The PDK used here is IHP SG13G2 with a modified .lib file: the timing, capacitance and power values were changed, while the .lef, .gds and wire RC files are unchanged. All results below are for the modified .lib, and differ from what the original PDK gives.

File: src/rtl/simple_cpu_ctrl.sv
// Multi-cycle sequencer for the 16-bit CPU datapath: fetch, decode, execute and
// write back one instruction at a time, keeping PC, Z/C flags and a retired count.
module simple_cpu_ctrl #(
  parameter int DATA_WIDTH = 16,
  parameter int ADDR_WIDTH = 3,
  parameter int PC_WIDTH   = 8
) (
  input  logic                  clk,
  input  logic                  reset,
  input  logic                  start,
  output logic [PC_WIDTH-1:0]   imem_addr,
  input  logic [31:0]           imem_data,
  input  logic [DATA_WIDTH-1:0] alu_result,
  input  logic                  alu_cout,
  output logic [ADDR_WIDTH-1:0] reg_read_addr1,
  output logic [ADDR_WIDTH-1:0] reg_read_addr2,
  output logic                  reg_write_enable,
  output logic [ADDR_WIDTH-1:0] reg_write_addr,
  output logic [DATA_WIDTH-1:0] reg_write_data,
  output logic                  alu_cin,
  output logic                  alu_mode,
  output logic [3:0]            alu_comm,
  output logic                  b_source_sel,
  output logic [DATA_WIDTH-1:0] alu_b_imm,
  output logic                  busy,
  output logic                  halted,
  output logic                  flag_z,
  output logic                  flag_c,
  output logic [15:0]           instr_count
);

  localparam logic [2:0] S_IDLE   = 3'd0;
  localparam logic [2:0] S_FETCH  = 3'd1;
  localparam logic [2:0] S_DECODE = 3'd2;
  localparam logic [2:0] S_EXEC   = 3'd3;
  localparam logic [2:0] S_WB     = 3'd4;
  localparam logic [2:0] S_HALTED = 3'd5;

  localparam logic [2:0] OP_ALU_RR = 3'b000;
  localparam logic [2:0] OP_ALU_RI = 3'b001;
  localparam logic [2:0] OP_LDI    = 3'b010;
  localparam logic [2:0] OP_NOP    = 3'b011;
  localparam logic [2:0] OP_HALT   = 3'b100;
  localparam logic [2:0] OP_JMP    = 3'b101;
  localparam logic [2:0] OP_JZ     = 3'b110;
  localparam logic [2:0] OP_JC     = 3'b111;

  logic [2:0]            state_q, state_d;
  logic [PC_WIDTH-1:0]   pc_q, pc_d;
  logic [31:0]           ir_q, ir_d;
  logic [DATA_WIDTH-1:0] result_q, result_d;
  logic                  carry_tmp_q, carry_tmp_d;
  logic                  flag_z_q, flag_z_d;
  logic                  flag_c_q, flag_c_d;
  logic                  halted_q, halted_d;
  logic [15:0]           count_q, count_d;

  logic [2:0]            op_s;
  logic [PC_WIDTH-1:0]   pc_inc_s;
  logic [PC_WIDTH-1:0]   target_s;
  logic                  is_alu_s;
  logic                  unused_ir_bit_s;

  assign op_s            = ir_q[31:29];
  assign pc_inc_s        = pc_q + PC_WIDTH'(1);
  assign target_s        = ir_q[PC_WIDTH-1:0];
  assign is_alu_s        = (op_s == OP_ALU_RR) || (op_s == OP_ALU_RI);
  assign unused_ir_bit_s = ir_q[16];

  // Datapath controls are pure decodes of IR so they hold steady from EXEC through WB.
  assign alu_cin          = ir_q[28];
  assign alu_mode         = ir_q[27];
  assign alu_comm         = ir_q[26:23];
  assign reg_write_addr   = ir_q[22:20];
  assign reg_read_addr1   = ir_q[19:17];
  assign reg_read_addr2   = ir_q[ADDR_WIDTH-1:0];
  assign alu_b_imm        = ir_q[DATA_WIDTH-1:0];
  assign b_source_sel     = (op_s == OP_ALU_RI);
  assign reg_write_data   = result_q;
  // A reset landing on the WB cycle must suppress the write that cycle.
  assign reg_write_enable = (state_q == S_WB) && !reset;
  assign imem_addr        = pc_q;
  assign busy             = (state_q == S_FETCH) || (state_q == S_DECODE) ||
                            (state_q == S_EXEC)  || (state_q == S_WB);
  assign halted           = halted_q;
  assign flag_z           = flag_z_q;
  assign flag_c           = flag_c_q;
  assign instr_count      = count_q;

  // Next-state and datapath-register update for the instruction sequencer.
  always_comb begin
    state_d     = state_q;
    pc_d        = pc_q;
    ir_d        = ir_q;
    result_d    = result_q;
    carry_tmp_d = carry_tmp_q;
    flag_z_d    = flag_z_q;
    flag_c_d    = flag_c_q;
    halted_d    = halted_q;
    count_d     = count_q;
    case (state_q)
      S_IDLE, S_HALTED: begin
        if (start) begin
          state_d  = S_FETCH;
          halted_d = 1'b0;
        end else begin
          state_d  = state_q;
        end
      end
      S_FETCH:  state_d = S_DECODE;
      S_DECODE: begin
        ir_d    = imem_data;
        state_d = S_EXEC;
      end
      S_EXEC: begin
        case (op_s)
          OP_ALU_RR, OP_ALU_RI: begin
            result_d    = alu_result;
            carry_tmp_d = alu_cout;
            state_d     = S_WB;
          end
          OP_LDI: begin
            result_d = ir_q[DATA_WIDTH-1:0];
            state_d  = S_WB;
          end
          OP_HALT: begin
            pc_d     = pc_inc_s;
            halted_d = 1'b1;
            count_d  = count_q + 16'd1;
            state_d  = S_HALTED;
          end
          OP_JMP: begin
            pc_d    = target_s;
            count_d = count_q + 16'd1;
            state_d = S_FETCH;
          end
          OP_JZ: begin
            pc_d    = flag_z_q ? target_s : pc_inc_s;
            count_d = count_q + 16'd1;
            state_d = S_FETCH;
          end
          OP_JC: begin
            pc_d    = flag_c_q ? target_s : pc_inc_s;
            count_d = count_q + 16'd1;
            state_d = S_FETCH;
          end
          default: begin
            pc_d    = pc_inc_s;
            count_d = count_q + 16'd1;
            state_d = S_FETCH;
          end
        endcase
      end
      S_WB: begin
        pc_d    = pc_inc_s;
        count_d = count_q + 16'd1;
        state_d = S_FETCH;
        // LDI writes a register but leaves the flags alone.
        if (is_alu_s) begin
          flag_z_d = (result_q == {DATA_WIDTH{1'b0}});
          flag_c_d = carry_tmp_q;
        end else begin
          flag_z_d = flag_z_q;
          flag_c_d = flag_c_q;
        end
      end
      default: state_d = S_IDLE;
    endcase
  end

  // State registers with synchronous reset.
  always_ff @(posedge clk) begin
    if (reset) begin
      state_q     <= S_IDLE;
      pc_q        <= {PC_WIDTH{1'b0}};
      ir_q        <= 32'd0;
      result_q    <= {DATA_WIDTH{1'b0}};
      carry_tmp_q <= 1'b0;
      flag_z_q    <= 1'b0;
      flag_c_q    <= 1'b0;
      halted_q    <= 1'b0;
      count_q     <= 16'd0;
    end else begin
      state_q     <= state_d;
      pc_q        <= pc_d;
      ir_q        <= ir_d;
      result_q    <= result_d;
      carry_tmp_q <= carry_tmp_d;
      flag_z_q    <= flag_z_d;
      flag_c_q    <= flag_c_d;
      halted_q    <= halted_d;
      count_q     <= count_d;
    end
  end

endmodule

File: config.mk
export PLATFORM = ihp-sg13g2
export DESIGN_NAME = simple_cpu_ctrl
export DESIGN_NICKNAME = d
export VERILOG_FILES = /design/src/rtl/simple_cpu_ctrl.sv
export SDC_FILE = /design/constraint.sdc
export NUM_CORES = 1
export LEC_CHECK = 0
export ABC_AREA = 1
export ABC_CLOCK_PERIOD_IN_PS = 1830
export BUFFER_PORTS_ARGS = -buffer_cell sg13g2_buf_2
export CAP_MARGIN = 10
export CORE_UTILIZATION = 54
export CTS_CLUSTER_DIAMETER = 50
export DETAILED_ROUTE_END_ITERATION = 10
export LIB_FILES = /design/modified/sg13g2_stdcell_typ_1p20V_25C.lib
export PLACE_DENSITY_LB_ADDON = 0.3
export SLEW_MARGIN = 20
export SYNTH_ARGS = -nofsm -noshare
export SYNTH_HDL_FRONTEND = slang
export SYNTH_SLANG_ARGS = --single-unit
File: constraint.sdc
create_clock -name clk -period 1.83 [get_ports clk]
set_input_delay 0.366 -clock clk [delete_from_list [all_inputs] [get_ports clk]]
set_output_delay 0.366 -clock clk [all_outputs]
set_load 0.01 [all_outputs]
File: ihp-sg13g2_excerpts/config.mk
# Some lines of ihp-sg13g2/config.mk
# The design's config.mk overrides what is set with ?=.
export DONT_USE_CELLS += \
sg13g2_lgcp_1 \
sg13g2_sighold \
sg13g2_slgcp_1 \
sg13g2_dfrbp_2
export IO_PLACER_V ?= Metal2
export IO_PLACER_H ?= Metal3
export CORE_MARGIN ?= 17.5
export PLACE_DENSITY ?= 0.65
export MIN_ROUTING_LAYER    ?= Metal2
export MAX_ROUTING_LAYER    ?= Metal5
File: ihp-sg13g2_excerpts/tech.lef
# Some lines of ihp-sg13g2/lef/sg13g2_tech.lef
LAYER Metal2
  TYPE ROUTING ;
  DIRECTION VERTICAL ;
  PITCH 0.48 ;
  WIDTH 0.20 ;
END Metal2
LAYER Metal3
  TYPE ROUTING ;
  DIRECTION HORIZONTAL ;
  PITCH 0.42 ;
  WIDTH 0.20 ;
END Metal3
LAYER Metal4
  TYPE ROUTING ;
  DIRECTION VERTICAL ;
  PITCH 0.48 ;
  WIDTH 0.20 ;
END Metal4
LAYER Metal5
  TYPE ROUTING ;
  DIRECTION HORIZONTAL ;
  PITCH 0.42 ;
  WIDTH 0.20 ;
END Metal5
# Some lines of ihp-sg13g2/lef/sg13g2_stdcell.lef
SITE CoreSite
  CLASS CORE ;
  SIZE 0.48 BY 3.78 ;
END CoreSite
File: ihp-sg13g2_excerpts/setRC.tcl
# Some lines of ihp-sg13g2/setRC.tcl
# Resistance in kohm and capacitance in pF, per um of wire. Final timing uses extracted values instead.
set_layer_rc -layer Metal2 -resistance 2.53519E-03 -capacitance 1.69121E-04
set_layer_rc -layer Metal3 -resistance 1.54329E-03 -capacitance 1.82832E-04
set_layer_rc -layer Metal4 -resistance 6.31424E-04 -capacitance 1.66454E-04
set_layer_rc -layer Metal5 -resistance 6.84051E-04 -capacitance 8.57431E-05
set_wire_rc -signal -resistance 2.07259E-03 -capacitance 1.73072E-04
set_wire_rc -clock -resistance 2.48603E-03 -capacitance 1.44812E-04
File: ihp-sg13g2_excerpts/modified/cells.lib
/* Modified .lib (not the original IHP SG13G2 values) */
/* Excerpt of the modified library that the flow read. Cells: for some kinds of gate, the type with
   the most instances after synthesis (run 1). Some cells of the worst setup path after synthesis
   (run 1) are included. Some of that path's arcs have their delay table, with only the index points
   near the path's slews and loads. The other tables are samples, cut to their first index points.
   Everything else is left out. */
/* /design/modified/sg13g2_stdcell_typ_1p20V_25C.lib (modified) */
library (sg13g2_stdcell_typ_1p20V_25C) {
  delay_model : table_lookup;
  capacitive_load_unit (1,pf);
  leakage_power_unit : "1pW";
  time_unit : "1ns";
  voltage_unit : "1V";
  nom_voltage : 1.2;
  power_lut_template (POWER_7x7ds1) {
    variable_1 : input_transition_time;
    variable_2 : total_output_net_capacitance;
  }
  lu_table_template (TIMING_DELAY_7x7ds1) {
    variable_1 : input_net_transition;
    variable_2 : total_output_net_capacitance;
  }
  power_lut_template (passive_POWER_7x1ds1) {
    variable_1 : input_transition_time;
  }
  cell (sg13g2_a21oi_1) {
    area : 9.072;
    cell_leakage_power : 72.1205;
    pin (Y) {
      direction : "output";
      function : "!((A1*A2)+B1)";
      timing () {
        related_pin : "A1";
        timing_sense : negative_unate;
        timing_type : combinational;
        cell_rise (TIMING_DELAY_7x7ds1) {
          index_1 ("0.0186, 0.0966, 0.174");
          index_2 ("0.001, 0.0234, 0.039");
          values ( \
            "0.0628597, 0.239462, 0.360106", \
            "0.0973481, 0.282957, 0.404169", \
            "0.116227, 0.319526, 0.44228" \
          );
        }
      }
      internal_power () {
        related_pin : "B1";
        rise_power (POWER_7x7ds1) {
          index_1 ("0.0186, 0.0966, 0.174");
          index_2 ("0.001, 0.0234, 0.039");
          values ( \
            "0.00229297, 0.00275047, 0.00270826", \
            "0.00223219, 0.00249601, 0.00254512", \
            "0.00238965, 0.00241774, 0.00247858" \
          );
        }
      }
    }
    pin (A1) {
      direction : "input";
      capacitance : 0.00241114;
    }
    pin (A2) {
      direction : "input";
      capacitance : 0.00243959;
    }
    pin (B1) {
      direction : "input";
      capacitance : 0.00230263;
    }
  }
  cell (sg13g2_and2_1) {
    area : 9.072;
    cell_leakage_power : 122.473;
    pin (X) {
      direction : "output";
      function : "(A*B)";
      timing () {
        related_pin : "A";
        timing_sense : positive_unate;
        timing_type : combinational;
        cell_rise (TIMING_DELAY_7x7ds1) {
          index_1 ("0.0186, 0.0966, 0.174");
          index_2 ("0.001, 0.0234");
          values ( \
            "0.0570158, 0.116171", \
            "0.084699, 0.144691", \
            "0.102865, 0.163568" \
          );
        }
      }
    }
    pin (A) {
      direction : "input";
      capacitance : 0.00274596;
    }
    pin (B) {
      direction : "input";
      capacitance : 0.00273901;
    }
  }
  cell (sg13g2_buf_1) {
    area : 7.2576;
    cell_leakage_power : 81.6346;
    pin (X) {
      direction : "output";
      function : "A";
    }
    pin (A) {
      direction : "input";
      capacitance : 0.00178808;
    }
  }
  cell (sg13g2_buf_8) {
    area : 23.5872;
    pin (X) {
      direction : "output";
      function : "A";
      timing () {
        related_pin : "A";
        timing_sense : positive_unate;
        timing_type : combinational;
        cell_rise (TIMING_DELAY_7x7ds1) {
          index_1 ("0.0186, 0.0966");
          index_2 ("0.001, 0.1872");
          values ( \
            "0.0720728, 0.166037", \
            "0.120845, 0.216327" \
          );
        }
      }
    }
    pin (A) {
      direction : "input";
      capacitance : 0.00676697;
    }
  }
  cell (sg13g2_dfrbpq_1) {
    area : 48.9888;
    cell_leakage_power : 428.833;
    pin (Q) {
      direction : "output";
      function : "IQ";
      timing () {
        related_pin : "CLK";
        timing_sense : non_unate;
        timing_type : rising_edge;
        cell_rise (TIMING_DELAY_7x7ds1) {
          index_1 ("0.0186, 0.0966");
          index_2 ("0.001, 0.0234");
          values ( \
            "0.148496, 0.210478", \
            "0.184189, 0.246717" \
          );
        }
      }
    }
    pin (CLK) {
      direction : "input";
      capacitance : 0.00254811;
      internal_power () {
        rise_power (passive_POWER_7x1ds1) {
          index_1 ("0.0186, 0.0966, 0.174");
          values ( \
            "0.00762229, 0.00735574, 0.00737396" \
          );
        }
      }
    }
    pin (D) {
      direction : "input";
      capacitance : 0.00130605;
    }
    pin (RESET_B) {
      direction : "input";
      capacitance : 0.00467973;
    }
    ff (IQ,IQN) {
      clear : "RESET_B'";
      clocked_on : "CLK";
      next_state : "D";
    }
  }
  cell (sg13g2_inv_1) {
    area : 5.4432;
    cell_leakage_power : 62.3732;
    pin (Y) {
      direction : "output";
      function : "!(A)";
      timing () {
        related_pin : "A";
        timing_sense : negative_unate;
        timing_type : combinational;
        cell_rise (TIMING_DELAY_7x7ds1) {
          index_1 ("0.0186, 0.0966, 0.174");
          index_2 ("0.001, 0.0234");
          values ( \
            "0.0228268, 0.0942356", \
            "0.0442151, 0.141391", \
            "0.0548998, 0.178743" \
          );
        }
      }
    }
    pin (A) {
      direction : "input";
      capacitance : 0.00321154;
    }
  }
  cell (sg13g2_nand2_1) {
    area : 7.2576;
    cell_leakage_power : 90.1826;
    pin (Y) {
      direction : "output";
      function : "!(A*B)";
    }
    pin (A) {
      direction : "input";
      capacitance : 0.00230874;
    }
    pin (B) {
      direction : "input";
      capacitance : 0.0023825;
    }
  }
  cell (sg13g2_nand3_1) {
    area : 9.072;
    pin (Y) {
      direction : "output";
      function : "!(A*B*C)";
      timing () {
        related_pin : "B";
        timing_sense : negative_unate;
        timing_type : combinational;
        cell_fall (TIMING_DELAY_7x7ds1) {
          index_1 ("0.0186, 0.0966");
          index_2 ("0.001, 0.0234");
          values ( \
            "0.0570468, 0.201848", \
            "0.084852, 0.23868" \
          );
        }
      }
    }
    pin (A) {
      direction : "input";
      capacitance : 0.00230382;
    }
    pin (B) {
      direction : "input";
      capacitance : 0.00240759;
    }
    pin (C) {
      direction : "input";
      capacitance : 0.00238334;
    }
  }
  cell (sg13g2_nor2_1) {
    area : 7.2576;
    cell_leakage_power : 72.1434;
    pin (Y) {
      direction : "output";
      function : "!(A+B)";
    }
    pin (A) {
      direction : "input";
      capacitance : 0.00331434;
    }
    pin (B) {
      direction : "input";
      capacitance : 0.00318178;
    }
  }
  cell (sg13g2_nor3_2) {
    area : 16.3296;
    pin (Y) {
      direction : "output";
      function : "!(A+B+C)";
      timing () {
        related_pin : "C";
        timing_sense : negative_unate;
        timing_type : combinational;
        cell_rise (TIMING_DELAY_7x7ds1) {
          index_1 ("0.0966, 0.174");
          index_2 ("0.001, 0.0468");
          values ( \
            "0.0743943, 0.302638", \
            "0.0896565, 0.335389" \
          );
        }
      }
    }
    pin (A) {
      direction : "input";
      capacitance : 0.00627806;
    }
    pin (B) {
      direction : "input";
      capacitance : 0.00626946;
    }
    pin (C) {
      direction : "input";
      capacitance : 0.00607332;
    }
  }
  cell (sg13g2_o21ai_1) {
    area : 9.072;
    cell_leakage_power : 97.5128;
    pin (Y) {
      direction : "output";
      function : "!((A1+A2)*B1)";
      timing () {
        related_pin : "A1";
        timing_sense : negative_unate;
        timing_type : combinational;
        cell_rise (TIMING_DELAY_7x7ds1) {
          index_1 ("0.0186, 0.0966, 0.174");
          index_2 ("0.001, 0.0234, 0.039");
          values ( \
            "0.0634994, 0.212446, 0.314435", \
            "0.0905809, 0.24323, 0.345488", \
            "0.10819, 0.269577, 0.372209" \
          );
        }
      }
      internal_power () {
        related_pin : "B1";
        rise_power (POWER_7x7ds1) {
          index_1 ("0.0186, 0.0966, 0.174");
          index_2 ("0.001, 0.0234, 0.039");
          values ( \
            "0.00112199, 0.00146223, 0.00145718", \
            "0.00102038, 0.00130586, 0.00133168", \
            "0.00111862, 0.00121003, 0.00130036" \
          );
        }
      }
    }
    pin (A1) {
      direction : "input";
      capacitance : 0.00269724;
    }
    pin (A2) {
      direction : "input";
      capacitance : 0.00267248;
    }
    pin (B1) {
      direction : "input";
      capacitance : 0.0025677;
    }
  }
  cell (sg13g2_or2_1) {
    area : 9.072;
    cell_leakage_power : 121.789;
    pin (X) {
      direction : "output";
      function : "(A+B)";
      timing () {
        related_pin : "A";
        timing_sense : positive_unate;
        timing_type : combinational;
        cell_rise (TIMING_DELAY_7x7ds1) {
          index_1 ("0.0186, 0.0966");
          index_2 ("0.001, 0.0234, 0.039");
          values ( \
            "0.069331, 0.150479, 0.203902", \
            "0.115042, 0.196834, 0.250322" \
          );
        }
      }
    }
    pin (A) {
      direction : "input";
      capacitance : 0.00207375;
    }
    pin (B) {
      direction : "input";
      capacitance : 0.00192958;
    }
  }
  cell (sg13g2_tiehi) {
    area : 7.2576;
    cell_leakage_power : 59.2274;
    pin (L_HI) {
      direction : "output";
      function : "1";
    }
  }
  cell (sg13g2_xnor2_1) {
    area : 14.5152;
    cell_leakage_power : 151.918;
    pin (Y) {
      direction : "output";
      function : "!(A^B)";
      timing () {
        related_pin : "A";
        timing_sense : non_unate;
        timing_type : combinational;
        cell_rise (TIMING_DELAY_7x7ds1) {
          index_1 ("0.0186, 0.0966");
          index_2 ("0.001, 0.0234");
          values ( \
            "0.0538521, 0.184551", \
            "0.0811184, 0.216397" \
          );
        }
      }
    }
    pin (A) {
      direction : "input";
      capacitance : 0.00522826;
    }
    pin (B) {
      direction : "input";
      capacitance : 0.00473213;
    }
  }
}
# results with the modified .lib
# [Word-level counts from Yosys, hierarchy flattened]
# Index checks and enable logic that the tools add are counted.
[op_classes] shift=0 eq_ne=14 n_mul=0 order_cmp=0 n_bitwise=0 n_reduce_logical=20 div=0 add_sub_neg=2 n_mux=13
[ops] op="case mux 16 bit (2 select lines)" count=2
[ops] op="case mux 8 bit (4 select lines)" count=1
[ops] op="equality test 3 bit (second input constant)" count=6
[ops] op="adder 16 x 1 -> 16 bit (second input constant)" count=1
[ops] op="logical NOT 16 bit" count=1
[ops] op="two-way mux 16 bit" count=1
[ops] op="two-way mux 8 bit" count=2
[ops] op="case mux 8 bit (2 select lines)" count=1
[ops] op="case mux 3 bit (5 select lines)" count=1
[ops] op="equality test 3 x 2 -> 1 bit (second input constant)" count=3
[ops] op="adder 8 x 1 -> 8 bit (second input constant)" count=1
[ops] op="AND reduction 2 bit" count=4
[ops] op="equality test 3 x 1 -> 1 bit (second input constant)" count=2
[ops] op="logical NOT 3 bit" count=2
[ops] op="case mux 3 bit (2 select lines)" count=1
[ops] op="nonzero test 2 bit" count=3
[ops] op="logical OR 1 bit" count=4
[ops] op="!= test 2 bit (second input constant)" count=2
[ops] op="OR reduction 2 bit" count=2
[ops] op="two-way mux 3 bit" count=1
[ops] op="AND reduction 3 bit" count=1
[ops] op="OR reduction 3 bit" count=1
[ops] op="two-way mux 1 bit" count=2
[ops] op="!= test 2 x 1 -> 1 bit (second input constant)" count=1
[ops] op="other kinds (3)" count=3
[totals] ramBits=0 latchBits=0 mem_count=0 input_bits=52 mem_bits_ro=0 word_cells=58 out_inout_bits=77 regBits=79

# [Longest topological paths before layout]
# Gate-level depths: netlist (run 1).
[logic_depth] word_depth=4 ltp_mapped=12 ltp_nobuf=12

# [Worst setup path after synthesis (run 1)]
# OpenSTA, ideal clock, no wires.
[synth_path] path_type="register to register" startpoint="reg state_q[2]" endpoint="reg count_q[14], in the netlist instr_count[14]" required_time_ps=1715 period_less_slack_ps=1261 arrival_time_ps=1146 stages_incl_launch_ff=10 path_slack_ps=569 path_cell_list="dfrbpq_1 > nor2b_2 > nand2_2 > nand2_2 > buf_8 > nand3_1 > nor3_2 > nand3_1 > nand2b_2 > nor2b_2"
[synth_via] elab_chain_len=3 elab_cells_between_ends=6 cone_classes="3 x eq/ne; 1 x mux; 2 x reduce/logical"
[synth_lines] element="from (decl)" line_no="48" source="logic [2:0] state_q, state_d;"
[synth_lines] element="from (signal assigned)" line_no="184" source="state_q <= state_d;"
[synth_lines] element="equality test 3 x 2 -> 1 bit or equality test 3 bit (tied branches)" line_no="101" source="case (state_q)"
[synth_lines] element="!= test 2 bit (no source line) or nonzero test 2 bit (tied branches)"
[synth_lines] element="AND reduction 2 bit (no source line)"
[synth_lines] element="to (signal assigned)" line_no="192" source="count_q <= count_d;"
[synth_lines] element="to (decl)" line_no="56" source="logic [15:0] count_q, count_d;"
# Several ways; a longest one is shown, not always the timed one.
# A chain may end at the register's enable or synchronous reset.

# [Final worst setup path (run 1)]
[layout_path] startpoint="reg state_q[2]" endpoint="out reg_write_enable"
[layout_via] elab_chain_len=2
[layout_lines] element="equality test 3 bit" line_no="81" source="assign reg_write_enable = (state_q == S_WB) && !reset;"
[layout_lines] element="logical AND 1 bit" line_no="81"
[layout_lines] element="to (decl)" line_no="17" source="output logic reg_write_enable,"
# Every way passes these cells.

# [Cells and area after synthesis (run 1), for the excerpt's cell types]
[synth_cells_by_type] cell="o21ai_1" count=87 total_area_um2=789.3
[synth_cells_by_type] cell="inv_1" count=87 total_area_um2=473.6
[synth_cells_by_type] cell="dfrbpq_1" count=78 total_area_um2=3821.1
[synth_cells_by_type] cell="a21oi_1" count=57 total_area_um2=517.1
[synth_cells_by_type] cell="buf_1" count=52 total_area_um2=377.4
[synth_cells_by_type] cell="nand2_1" count=49 total_area_um2=355.6
[synth_cells_by_type] cell="nand3_1" count=28 total_area_um2=254.0
[synth_cells_by_type] cell="nor2_1" count=18 total_area_um2=130.6
[synth_cells_by_type] cell="and2_1" count=3 total_area_um2=27.2
[synth_cells_by_type] cell="xnor2_1" count=2 total_area_um2=29.0
[synth_cells_by_type] cell="buf_8" count=1 total_area_um2=23.6
[synth_cells_by_type] cell="nor3_2" count=1 total_area_um2=16.3
[synth_cells_by_type] cell="or2_1" count=1 total_area_um2=9.1
[synth_cells_by_type] cell="tiehi" count=1 total_area_um2=7.3
[synth_cells_by_type] cell="types not in the excerpt (13)" count=46 total_area_um2=468.1
[synth_cells_by_type] cell="all cells" count=511 total_area_um2=7299.3

# [Worst setup path after synthesis (run 1), arc by arc]
# OpenSTA, ideal clock, no wires.
[synth_path_start] path_type="register to register" launch_clock_arrival_ns=0.0000
[synth_path_arcs] cell="dfrbpq_1" pins="CLK to Q" edge_in_out="rise to rise" input_slew_ns=0.0000 fanout=5 load_pF=0.0180 cell_delay_ns=0.1869 out_arrival_ns=0.1869
[synth_path_arcs] cell="nor2b_2" pins="B_N to Y" edge_in_out="rise to rise" input_slew_ns=0.0782 fanout=2 load_pF=0.0078 cell_delay_ns=0.1366 out_arrival_ns=0.3235
[synth_path_arcs] cell="nand2_2" pins="A to Y" edge_in_out="rise to fall" input_slew_ns=0.0602 fanout=7 load_pF=0.0197 cell_delay_ns=0.0905 out_arrival_ns=0.4140
[synth_path_arcs] cell="nand2_2" pins="B to Y" edge_in_out="fall to rise" input_slew_ns=0.0806 fanout=2 load_pF=0.0092 cell_delay_ns=0.0624 out_arrival_ns=0.4764
[synth_path_arcs] cell="buf_8" pins="A to X" edge_in_out="rise to rise" input_slew_ns=0.0466 fanout=10 load_pF=0.0262 cell_delay_ns=0.1024 out_arrival_ns=0.5788
[synth_path_arcs] cell="nand3_1" pins="B to Y" edge_in_out="rise to fall" input_slew_ns=0.0358 fanout=3 load_pF=0.0115 cell_delay_ns=0.1322 out_arrival_ns=0.7110
[synth_path_arcs] cell="nor3_2" pins="C to Y" edge_in_out="fall to rise" input_slew_ns=0.1291 fanout=6 load_pF=0.0163 cell_delay_ns=0.1594 out_arrival_ns=0.8704
[synth_path_arcs] cell="nand3_1" pins="A to Y" edge_in_out="rise to fall" input_slew_ns=0.1598 fanout=2 load_pF=0.0069 cell_delay_ns=0.1341 out_arrival_ns=1.0045
[synth_path_arcs] cell="nand2b_2" pins="B to Y" edge_in_out="fall to rise" input_slew_ns=0.1092 fanout=1 load_pF=0.0030 cell_delay_ns=0.0473 out_arrival_ns=1.0518
[synth_path_arcs] cell="nor2b_2" pins="B_N to Y" edge_in_out="rise to rise" input_slew_ns=0.0365 fanout=1 load_pF=0.0013 cell_delay_ns=0.0944 out_arrival_ns=1.1462
[synth_capture] arrival_time_ns=1.1462 required_time_ns=1.7154 path_slack_ns=0.5692

# results with the modified .lib
==> metrics.txt, run 1 <==
status=finished, violations left; failing checks=fanout limit; cts repair resizes=0; final wirelength=15.0 mm; post-layout min period=1530 ps; Post-Route Setup TNS=0 ps; CTS root buf=buf_4; GRT Util Overall=8.92%; H-tree levels=4; Leakage=268 nW; period utilization=83.7%; DRT Pass-1 Iters=4; top post-synthesis cells by area=dfrbpq_1, o21ai_1, a21oi_1; fin nets=767; post-synth top area share=52.3%; Setup Buffers After CTS=0; FILL cells=669; most frequent cells in the layout=buf_2, inv_1, o21ai_1; Max clock buf depth=2; reg-to-reg setup timing slack=370 ps; Num CTS Buffers=17; # IOs=129; vias in the first global route=3695; max-cap viol count=0; Hold Buf Count CTS=0; initial antenna violation count=0; Avg WL per Cell=21.0 µm; Max-slew headroom=88.8%; dominant cell type by area after synthesis=dfrbpq_1; Die X=151 µm; # rows=30; worst-path fanout max=7; number of max-fanout violations in the final report=1; Seq/Total Area, Yosys=52.3%; total chip power=3.40 mW; skew final=2.99 ps; diode count=0; synthesized instance count=511; count of input and output buffers=127; ANT nets after route=0; RSZ-0062 raised after global routing=false; Die H=151 µm; worst-path cell with the longest stage delay=dfrbpq_1; GRT overflow=0; CTS tree=done; share of layout cells above drive strength 1=22.0%; Req. time, crit path=1460 ps; critical path class=reg -> out; vias post-DR=3749; Synth Warn #=1; Hold/Removal Path Class=in -> reg; Least-Margin Pin Slew=280 ps; first-pass GRT wire length=23.4 mm; Synth Area per Inst=14.3 µm²; fmax=653 MHz; # setup viols final=0; Clock Latency Late Sink=400 ps; Critical Path AT=1170 ps; gpl congestion=0.537; DIE AREA=0.0229 mm²; Area growth syn-to-layout=27.1%; hpwl dp=12.3 mm; Via density=5.24; Pwr per Cell Area=367 mW/mm²; Initial Util=55.6%; Cell variety after synth=27; synthesis-stage register bit count=78; Slew Limit Fails=0; Worst path max stage delay=230 ps; number of clock sinks=78; drc violations=0; commonest non-fill, non-tap cell in the layout=buf_2; DR iter-0 viols=236; VDD IR-drop max=5.66 mV; synthesized cell area=0.00730 mm²; Final Hold Fails=0; nature of the critical path endpoint=output port; well tap count=0; kind of launch point of the worst setup path=flip-flop; CP cell instances=nor2b_2 > nand2_2 > nor2_1 > buf_2; Core ar.=0.0131 mm²; clk slew on worst S/H paths=40 ps; pin count of the biggest net entering global routing=17
-- Yosys cell counts --
library cell,count
a21oi_1,57
nand2_1,49
xnor2_1,2
nor4_1,5
dfrbpq_1,78
nor2b_2,2
nor2_1,18
xor2_1,1
buf_1,52
nand2b_1,13
nand2b_2,1
nor3_1,7
nand4_1,3
nand2_2,3
nand3_1,28
o21ai_1,87
a21o_1,3
and2_1,3
nor3_2,1
inv_2,2
nor2_2,1
buf_8,1
nand3b_1,1
inv_1,87
tiehi,1
nor2b_1,4
or2_1,1
-- metrics by stage --
stage	hold WS, ps	instance area (µm²)	utilization [%]	setup WS [ps]	instances
floorplan	270	7860	-	569	588
global placement	280	8860	67.5	464	696
detailed placement	286	8860	67.5	379	696
CTS	160	9280	70.7	289	715
global route	157	9280	70.7	203	715
finish	172	9280	70.7	299	715
-- final timing paths --
| check | startpoint | end | depth (start not counted) |
|---|---|---|---|
| hold / removal | reset | instr_count[9] | 2 |
| hold reg to reg | ir_q[18] | ir_q[18] | 2 |
| setup reg to reg | state_q[2] | instr_count[14] | 8 |
| setup / recovery | state_q[2] | reg_write_enable | 4 |
-- cells by family after synthesis --
family,count (synthesis),share of synthesized area (%)
compound gates,147,18.4
xor+xnor,3,0.597
buf+inv,142,12.2
flops,78,52.3
other cells,1,0.0994
simple gates,140,16.4
-- where the power goes --
| group | switching, mW | internal, mW |
|---|---|---|
| clock network | 0.399 | 0.517 |
| logic | 0.382 | 0.240 |
| registers | 0.0908 | 1.77 |
| total | 0.872 | 2.53 |
-- layout make-up --
cell class	instances	area (µm²)	share of cell area, %
multi-input combinational	290	2580	27.8
sequential	78	3820	41.2
clock buffer	19	421	4.54
inverter	89	488	5.26
timing repair buffer	161	1400	15.1
tie	78	566	6.10
-- registers in the layout, summed over array words and instances (netlist names) --
| register | count |
|---|---|
| instr_count | 16 |
| flag_c | 1 |
| reg_write_data | 16 |
| ir_q | 31 |
| carry_tmp_q | 1 |
| flag_z | 1 |
| imem_addr | 8 |
| halted | 1 |
| state_q | 3 |
-- routing by layer --
metal	wire length, µm	GRT usage [%]
Metal5	0	0
Metal3	6270	13.2
Metal4	395	0.0396
Metal2	8350	23.8
-- worst max-delay path: cells and delay by family, from the launching register on --
| kind | cells | cell delay (ps) |
|---|---|---|
| buffers and inverters | 1 | 140 |
| flip-flops | 1 | 230 |
| AND/OR/NAND/NOR | 3 | 400 |
No activity file was read; power rests on OpenSTA's default activity.
==> inputs of run 2 (changes only) <==
- ABC_AREA: 1 -> 0
- ABC_CLOCK_PERIOD_IN_PS: 1830 -> 1500
- clock period: 1.83 -> 1.5 ns (I/O delays scaled with it)
# results with the modified .lib
==> metrics.txt, run 2 <==
post-synth top area share=48.2% (-4.1 points); gpl congestion=0.530 (-1.3%); largest family of logic cells by synthesized area=simple AND/OR/NAND/NOR gates; Slew Limit Fails=0 (unchanged); Die H=156 µm (+3.2%); Top FF cell, synth=dfrbpq_1; Synth Warn #=1 (unchanged); Least-Margin Pin Slew=292 ps (+12.2 ps); GRT overflow=0 (unchanged); Clock Latency Late Sink=420 ps (+20 ps); clk slew on worst S/H paths=50 ps (about the same); # IOs=129 (unchanged); hpwl dp=13.5 mm (+10%); WL Metal4=525 µm (+33%); synthesis-stage register bit count=78 (unchanged); simple-gate share of the synthesized area=24.2% (+7.9 points); commonest non-fill, non-tap cell in the layout=buf_2; critical path class=reg -> out; Initial Util=56.1% (+0.49 points); launching point of the worst reg2reg path=ir_q[29]; Hold Buf Count CTS=0 (unchanged); # setup viols final=0 (unchanged); Die X=156 µm (+3.2%); WHS Path Cells=3 (+1); reg-to-reg setup timing slack=100 ps (-270 ps); VDD IR-drop max=3.67 mV (-35%); Via density=5.47 (+4.4%); skew final=10.3 ps (+7.29 ps); kind of launch point of the worst setup path=flip-flop; Core ar.=0.0141 mm² (+7.6%); GRT Util Overall=9.39% (+0.47 points); max FFs per register=31 (unchanged); FILL cells=729 (+9.0%); Synth Area per Inst=15.9 µm² (+11%); fin nets=756 (-1.4%); Final Hold Fails=0 (unchanged); dominant cell type by area after synthesis=dfrbpq_1; Combinational Power Share=12.4% (-5.9 points); Req. time, crit path=1200 ps (-260 ps); most frequent cells in the layout=buf_2, dfrbpq_1, tiehi; RSZ-0062 raised after global routing=true; Cell variety after synth=34 (+26%); post-synthesis compound-gate area fraction=10.5% (-8.0 points); status=finished, violations left; R2R Path End=instr_count[12]; Int Power=2.85 mW (+13%); most frequent cells after synthesis=dfrbpq_1, nand2_1, a21oi_1; DR iter-0 viols=210 (-11%); DRT Pass-1 Iters=4 (unchanged); Hold/Removal Path Class=in -> reg; fmax=693 MHz; count of input and output buffers=127 (unchanged); max-cap viol count=0 (unchanged); number of clock sinks=78 (unchanged); pin count of the biggest net entering global routing=17 (unchanged); H-tree levels=4 (unchanged); post-layout min period=1440 ps; wl on Metal2=9.29 mm (+11%); Seq pwr share=56.7% (+1.9 points); multi-input logic area=0.00337 mm² (+31%); Sw Ratio=22.2% (-3.5 points); worst-path fanout max=5 (-2); CTS tree=done; number of max-fanout violations in the final report=1 (unchanged); Critical Path AT=1140 ps (-30 ps); # rows=31 (+3.3%); vias post-DR=3853 (+2.8%); max layer used=Metal4; Worst Reg-to-Reg Cells=6 (-2); Seq/Total Area, Yosys=48.2% (-4.1 points); final wirelength=16.8 mm (+12%); DIE AREA=0.0244 mm² (+6.6%); HP Start=imem_data[30]; ANT nets after route=0 (unchanged); Pwr per Cell Area=376 mW/mm² (+2.4%); vias in the first global route=3944 (+6.7%); nature of the critical path endpoint=output port; first-pass GRT wire length=26.0 mm (+11%); initial antenna violation count=0 (unchanged); Leakage=301 nW (+12%); well tap count=0 (unchanged); mux contribution to synthesized area=6.64% (+6.6 points); Max-slew headroom=88.4% (-0.49 points); Layout Cells excl Fill=704 (-1.5%); diode count=0 (unchanged); Area growth syn-to-layout=23.1%; CTS root buf=buf_4; failing checks=fanout limit; WL Metal3=6.98 mm (+11%); Sw Pwr=0.812 mW (-6.9%); Avg WL per Cell=23.9 µm (+14%); drc violations=0 (unchanged); top post-synthesis cells by area=dfrbpq_1, nand2_1, mux2_1; Setup Buffers After CTS=0 (unchanged); Final Core Density=69.1% (-1.6 points); hold path endpoint=ir_q[30]; synthesized instance count=498 (-2.5%); largest register by flop count=ir_q; top-count cell post-synth=dfrbpq_1; post-synthesis xor/xnor area fraction=0.916% (+0.32 points); cell count after placement=685 (-1.6%); FF+latch area=0.00382 mm² (unchanged); share of layout cells above drive strength 1=23.9% (+1.9 points); power share of the clock group=30.9% (+4.0 points); synthesized cell area=0.00793 mm² (+8.6%); Max clock buf depth=2 (unchanged); Num CTS Buffers=17 (unchanged); period utilization=96.2%
## run 2: changes by cell type in the layout (fill, tap and decap cells not counted), sizes merged, moves of 22 or more
cell,before,now
nand2,52,74
nor2,19,58
mux2,0,29
inv,89,6
nand3,28,5
o21ai,87,22
## run 2: through the flow
step | TNS, ps | hold slack, ps | total power [mW] | area, µm² | setup WS (ps)
5_1_grt | -111 | 44.2 | 3.83 | 9760 | -70.6
3_3_place_gp | 0 | 284 | 2.53 | 9310 | 109
3_5_place_dp | 0 | 297 | 2.55 | 9310 | 100
6_report | 0 | 79.5 | 3.66 | 9760 | 57.1
2_1_floorplan | 0 | 277 | 2.40 | 8480 | 198
4_1_cts | 0 | 74.1 | 3.67 | 9730 | 22.0
## run 2: worst max-delay path by stage
stage | from | endpoint | cells past startpoint
3_5_place_dp | ir_q[29] | instr_count[14] | 6
5_1_grt | state_q[2] | reg_write_enable | 4
3_3_place_gp | ir_q[30] | instr_count[12] | 6
4_1_cts | state_q[0] | busy | 4
6_report | state_q[2] | reg_write_enable | 4
2_1_floorplan | state_q[2] | instr_count[15] | 9
## run 2: kinds of logic (layout without fill, tap and decap cells)
family	after synthesis	in the layout
AND/OR/NAND/NOR	223	223
AO/OA/AOI/OAI	87	87
flip-flops	78	78
buffers and inverters	75	204
multiplexers	29	29
XOR/XNOR	5	5
other	1	78
## run 2: critical path, cell delays in order (launching register included)
cell and delay (ps):
dfrbpq_1 210, nor2b_1 170, nand2_2 120, nor2_1 90, buf_2 130
## run 2: power by group through the flow
stage,Combinational (mW),Clock [mW],Sequential [mW]
after floorplan,0.317,0,2.08
after global placement,0.430,0,2.10
final,0.453,1.13,2.08
after global routing,0.507,1.24,2.08
after detailed placement,0.444,0,2.10
after CTS,0.446,1.15,2.08
## run 2: repair_timing
item / in CTS / in global routing
gates resized for setup: 1 / 6
gates cloned: 0 / 0
endpoints found under the hold margin: 0 / 0
endpoints found under the setup margin: 1 / 26
## run 2: routing by layer
layer	vias to the layer above	GRT usage, %
Metal2	1726	24.9
Metal3	84	13.8
Metal5	-	0
Metal4	0	0.150
Metal1	2043	-
## run 2: final cells by class
class | count | share of cell area (%)
Inverter | 6 | 0.335
Multi-Input combinational cell | 344 | 34.6
Tie cell | 78 | 5.80
Timing Repair Buffer | 179 | 15.8
Clock buffer | 19 | 4.31
Sequential cell | 78 | 39.2
==> inputs of run 3 (changes only) <==
- REMOVE_ABC_BUFFERS: not set -> 1
# results with the modified .lib
==> metrics.txt, run 3 (same netlist as run 2, synthesis figures left out) <==
status=finished, violations left; failing checks=fanout limit; H-tree levels=4 (unchanged); DP Worst Slack=69.6 ps (-30.9 ps); GRT Util Overall=9.30% (-0.090 points); Hold/Removal Path Class=in -> reg; Critical Path AT=1710 ps (+570 ps); DR iter-0 viols=190 (-9.5%); # rows=31 (unchanged); largest register by flop count=ir_q; Max-slew headroom=88.1% (-0.27 points); count of input and output buffers=127 (unchanged); fmax=707 MHz (+2.0%); most frequent cells in the layout=buf_2, tiehi, dfrbpq_1; CTS tree=done; hpwl dp=13.4 mm (-0.50%); well tap count=0 (unchanged); Req. time, crit path=1790 ps (+590 ps); reg-to-reg setup timing slack=80 ps (-20 ps); origin of the worst setup path=state_q[2]; diode count=0 (unchanged); Worst Reg-to-Reg Cells=6 (unchanged); gpl congestion=0.540 (+1.8%); Clock Latency Late Sink=410 ps (about the same); DRT Pass-1 Iters=4 (unchanged); period utilization=94.3% (-1.8 points); Seq pwr share=56.4% (-0.3 points); power share of the clock group=30.8% (about the same); worst-path fanout max=6 (+1); DIE AREA=0.0244 mm² (unchanged); initial antenna violation count=0 (unchanged); clk slew on worst S/H paths=40 ps (about the same); R2R Path End=instr_count[12]; VDD IR-drop max=4.73 mV (+29%); FILL cells=698 (-4.3%); Die X=156 µm (unchanged); Core ar.=0.0141 mm² (unchanged); Combinational Power Share=12.8% (+0.4 points); CTS root buf=buf_4; Slew Limit Fails=0 (unchanged); final wirelength=16.7 mm (-0.53%); Num CTS Buffers=17 (unchanged); kind of launch point of the worst setup path=flip-flop; Min Hold Slack=92.9 ps (+13.4 ps); share of layout cells above drive strength 1=25.3% (+1.4 points); max FFs per register=31 (unchanged); setup ws final=84.8 ps (+27.7 ps); Area growth syn-to-layout=24.1%; Die H=156 µm (unchanged); # IOs=129 (unchanged); pin count of the biggest net entering global routing=17 (unchanged); Sw Ratio=22.0% (-0.16 points); Via density=5.40 (-1.3%); critical path class=reg -> reg; Least-Margin Pin Slew=299 ps (+6.84 ps); max-cap viol count=0 (unchanged); first-pass GRT wire length=25.8 mm (-0.80%); number of clock sinks=78 (unchanged); Sw Pwr=0.807 mW (-0.54%); Hold Buf Count CTS=0 (unchanged); RSZ-0062 raised after global routing=true; skew final=4.29 ps (-5.99 ps); launching point of the worst reg2reg path=state_q[2]; Max clock buf depth=2 (unchanged); Int Power=2.86 mW (+0.41%); vias in the first global route=3900 (-1.1%); Initial Util=56.1% (unchanged); Final Hold Fails=0 (unchanged); # setup viols final=0 (unchanged); Pwr per Cell Area=373 mW/mm² (-0.60%); post-layout min period=1420 ps (-27.7 ps); Avg WL per Cell=23.6 µm (-1.1%); number of max-fanout violations in the final report=1 (unchanged); nature of the critical path endpoint=flip-flop; Worst setup endpoint=instr_count[12]; ANT nets after route=0 (unchanged); fin nets=760 (+0.53%); Leakage=302 nW (+0.26%); vias post-DR=3826 (-0.70%); drc violations=0 (unchanged); GRT overflow=0 (unchanged); commonest non-fill, non-tap cell in the layout=buf_2
-- run 3: cell types whose count changed in the layout (fill, tap and decap cells not counted), sizes merged --
cell	change
buf	+4
-- run 3: worst min-delay path by stage --
stage,startpoint,to,slack (ps),cells after the start
after floorplan,carry_tmp_q,flag_c,270,2
after global placement,ir_q[17],ir_q[17],290,2
after detailed placement,ir_q[24],ir_q[24],300,2
after CTS,imem_data[20],ir_q[20],80,3
after global routing,imem_data[31],ir_q[31],60,3
final,imem_data[24],ir_q[24],90,3
-- run 3: area by class of cell --
| cell class | count | area [µm²] | area share (%) |
|---|---|---|---|
| Clock buffer | 19 | 421 | 4.28 |
| Sequential cell | 78 | 3820 | 38.9 |
| Inverter | 6 | 34.5 | 0.351 |
| Timing Repair Buffer | 183 | 1630 | 16.6 |
| Multi-Input combinational cell | 344 | 3360 | 34.2 |
| Tie cell | 78 | 566 | 5.76 |
-- run 3: worst max-delay path, stage by stage (launching register included) --
cell	delay, ps
dfrbpq_1	220
nand3b_1	180
nor2_2	100
o21ai_1	140
buf_1	180
nor4_1	240
mux2_1	250
-- run 3: metrics by stage --
| stage | utilization, % | TNS [ps] | cell area [µm²] | power [mW] | cells |
|---|---|---|---|---|---|
| 2_1_floorplan | - | -138 | 7770 | 2.33 | 506 |
| 3_3_place_gp | 66.1 | 0 | 9340 | 2.53 | 688 |
| 3_5_place_dp | 66.1 | 0 | 9340 | 2.55 | 688 |
| 4_1_cts | 69.2 | 0 | 9770 | 3.68 | 707 |
| 5_1_grt | 69.7 | -15.1 | 9830 | 3.84 | 708 |
| 6_report | 69.7 | 0 | 9830 | 3.67 | 708 |
-- run 3: what timing repair did --
item | 4_1_cts | 5_1_grt
endpoints found under the setup margin | 1 | 24
setup buffers | 0 | 1
pin swaps | 0 | 2
endpoints found under the hold margin | 0 | 0
gates resized for setup | 5 | 12
-- run 3: per-layer routing --
layer	up-vias	GRT usage [%]	routed length, µm
Metal5	-	0	9
Metal4	2	0.300	430
Metal3	84	13.9	7040
Metal2	1692	24.2	9220
Metal1	2048	-	-
-- run 3: power by group through the flow --
| stage | clock, mW | combinational [mW] | sequential (mW) |
|---|---|---|---|
| after floorplan | 0 | 0.220 | 2.11 |
| after global placement | 0 | 0.438 | 2.09 |
| after detailed placement | 0 | 0.454 | 2.10 |
| after CTS | 1.15 | 0.458 | 2.07 |
| after global routing | 1.24 | 0.521 | 2.08 |
| final | 1.13 | 0.469 | 2.07 |
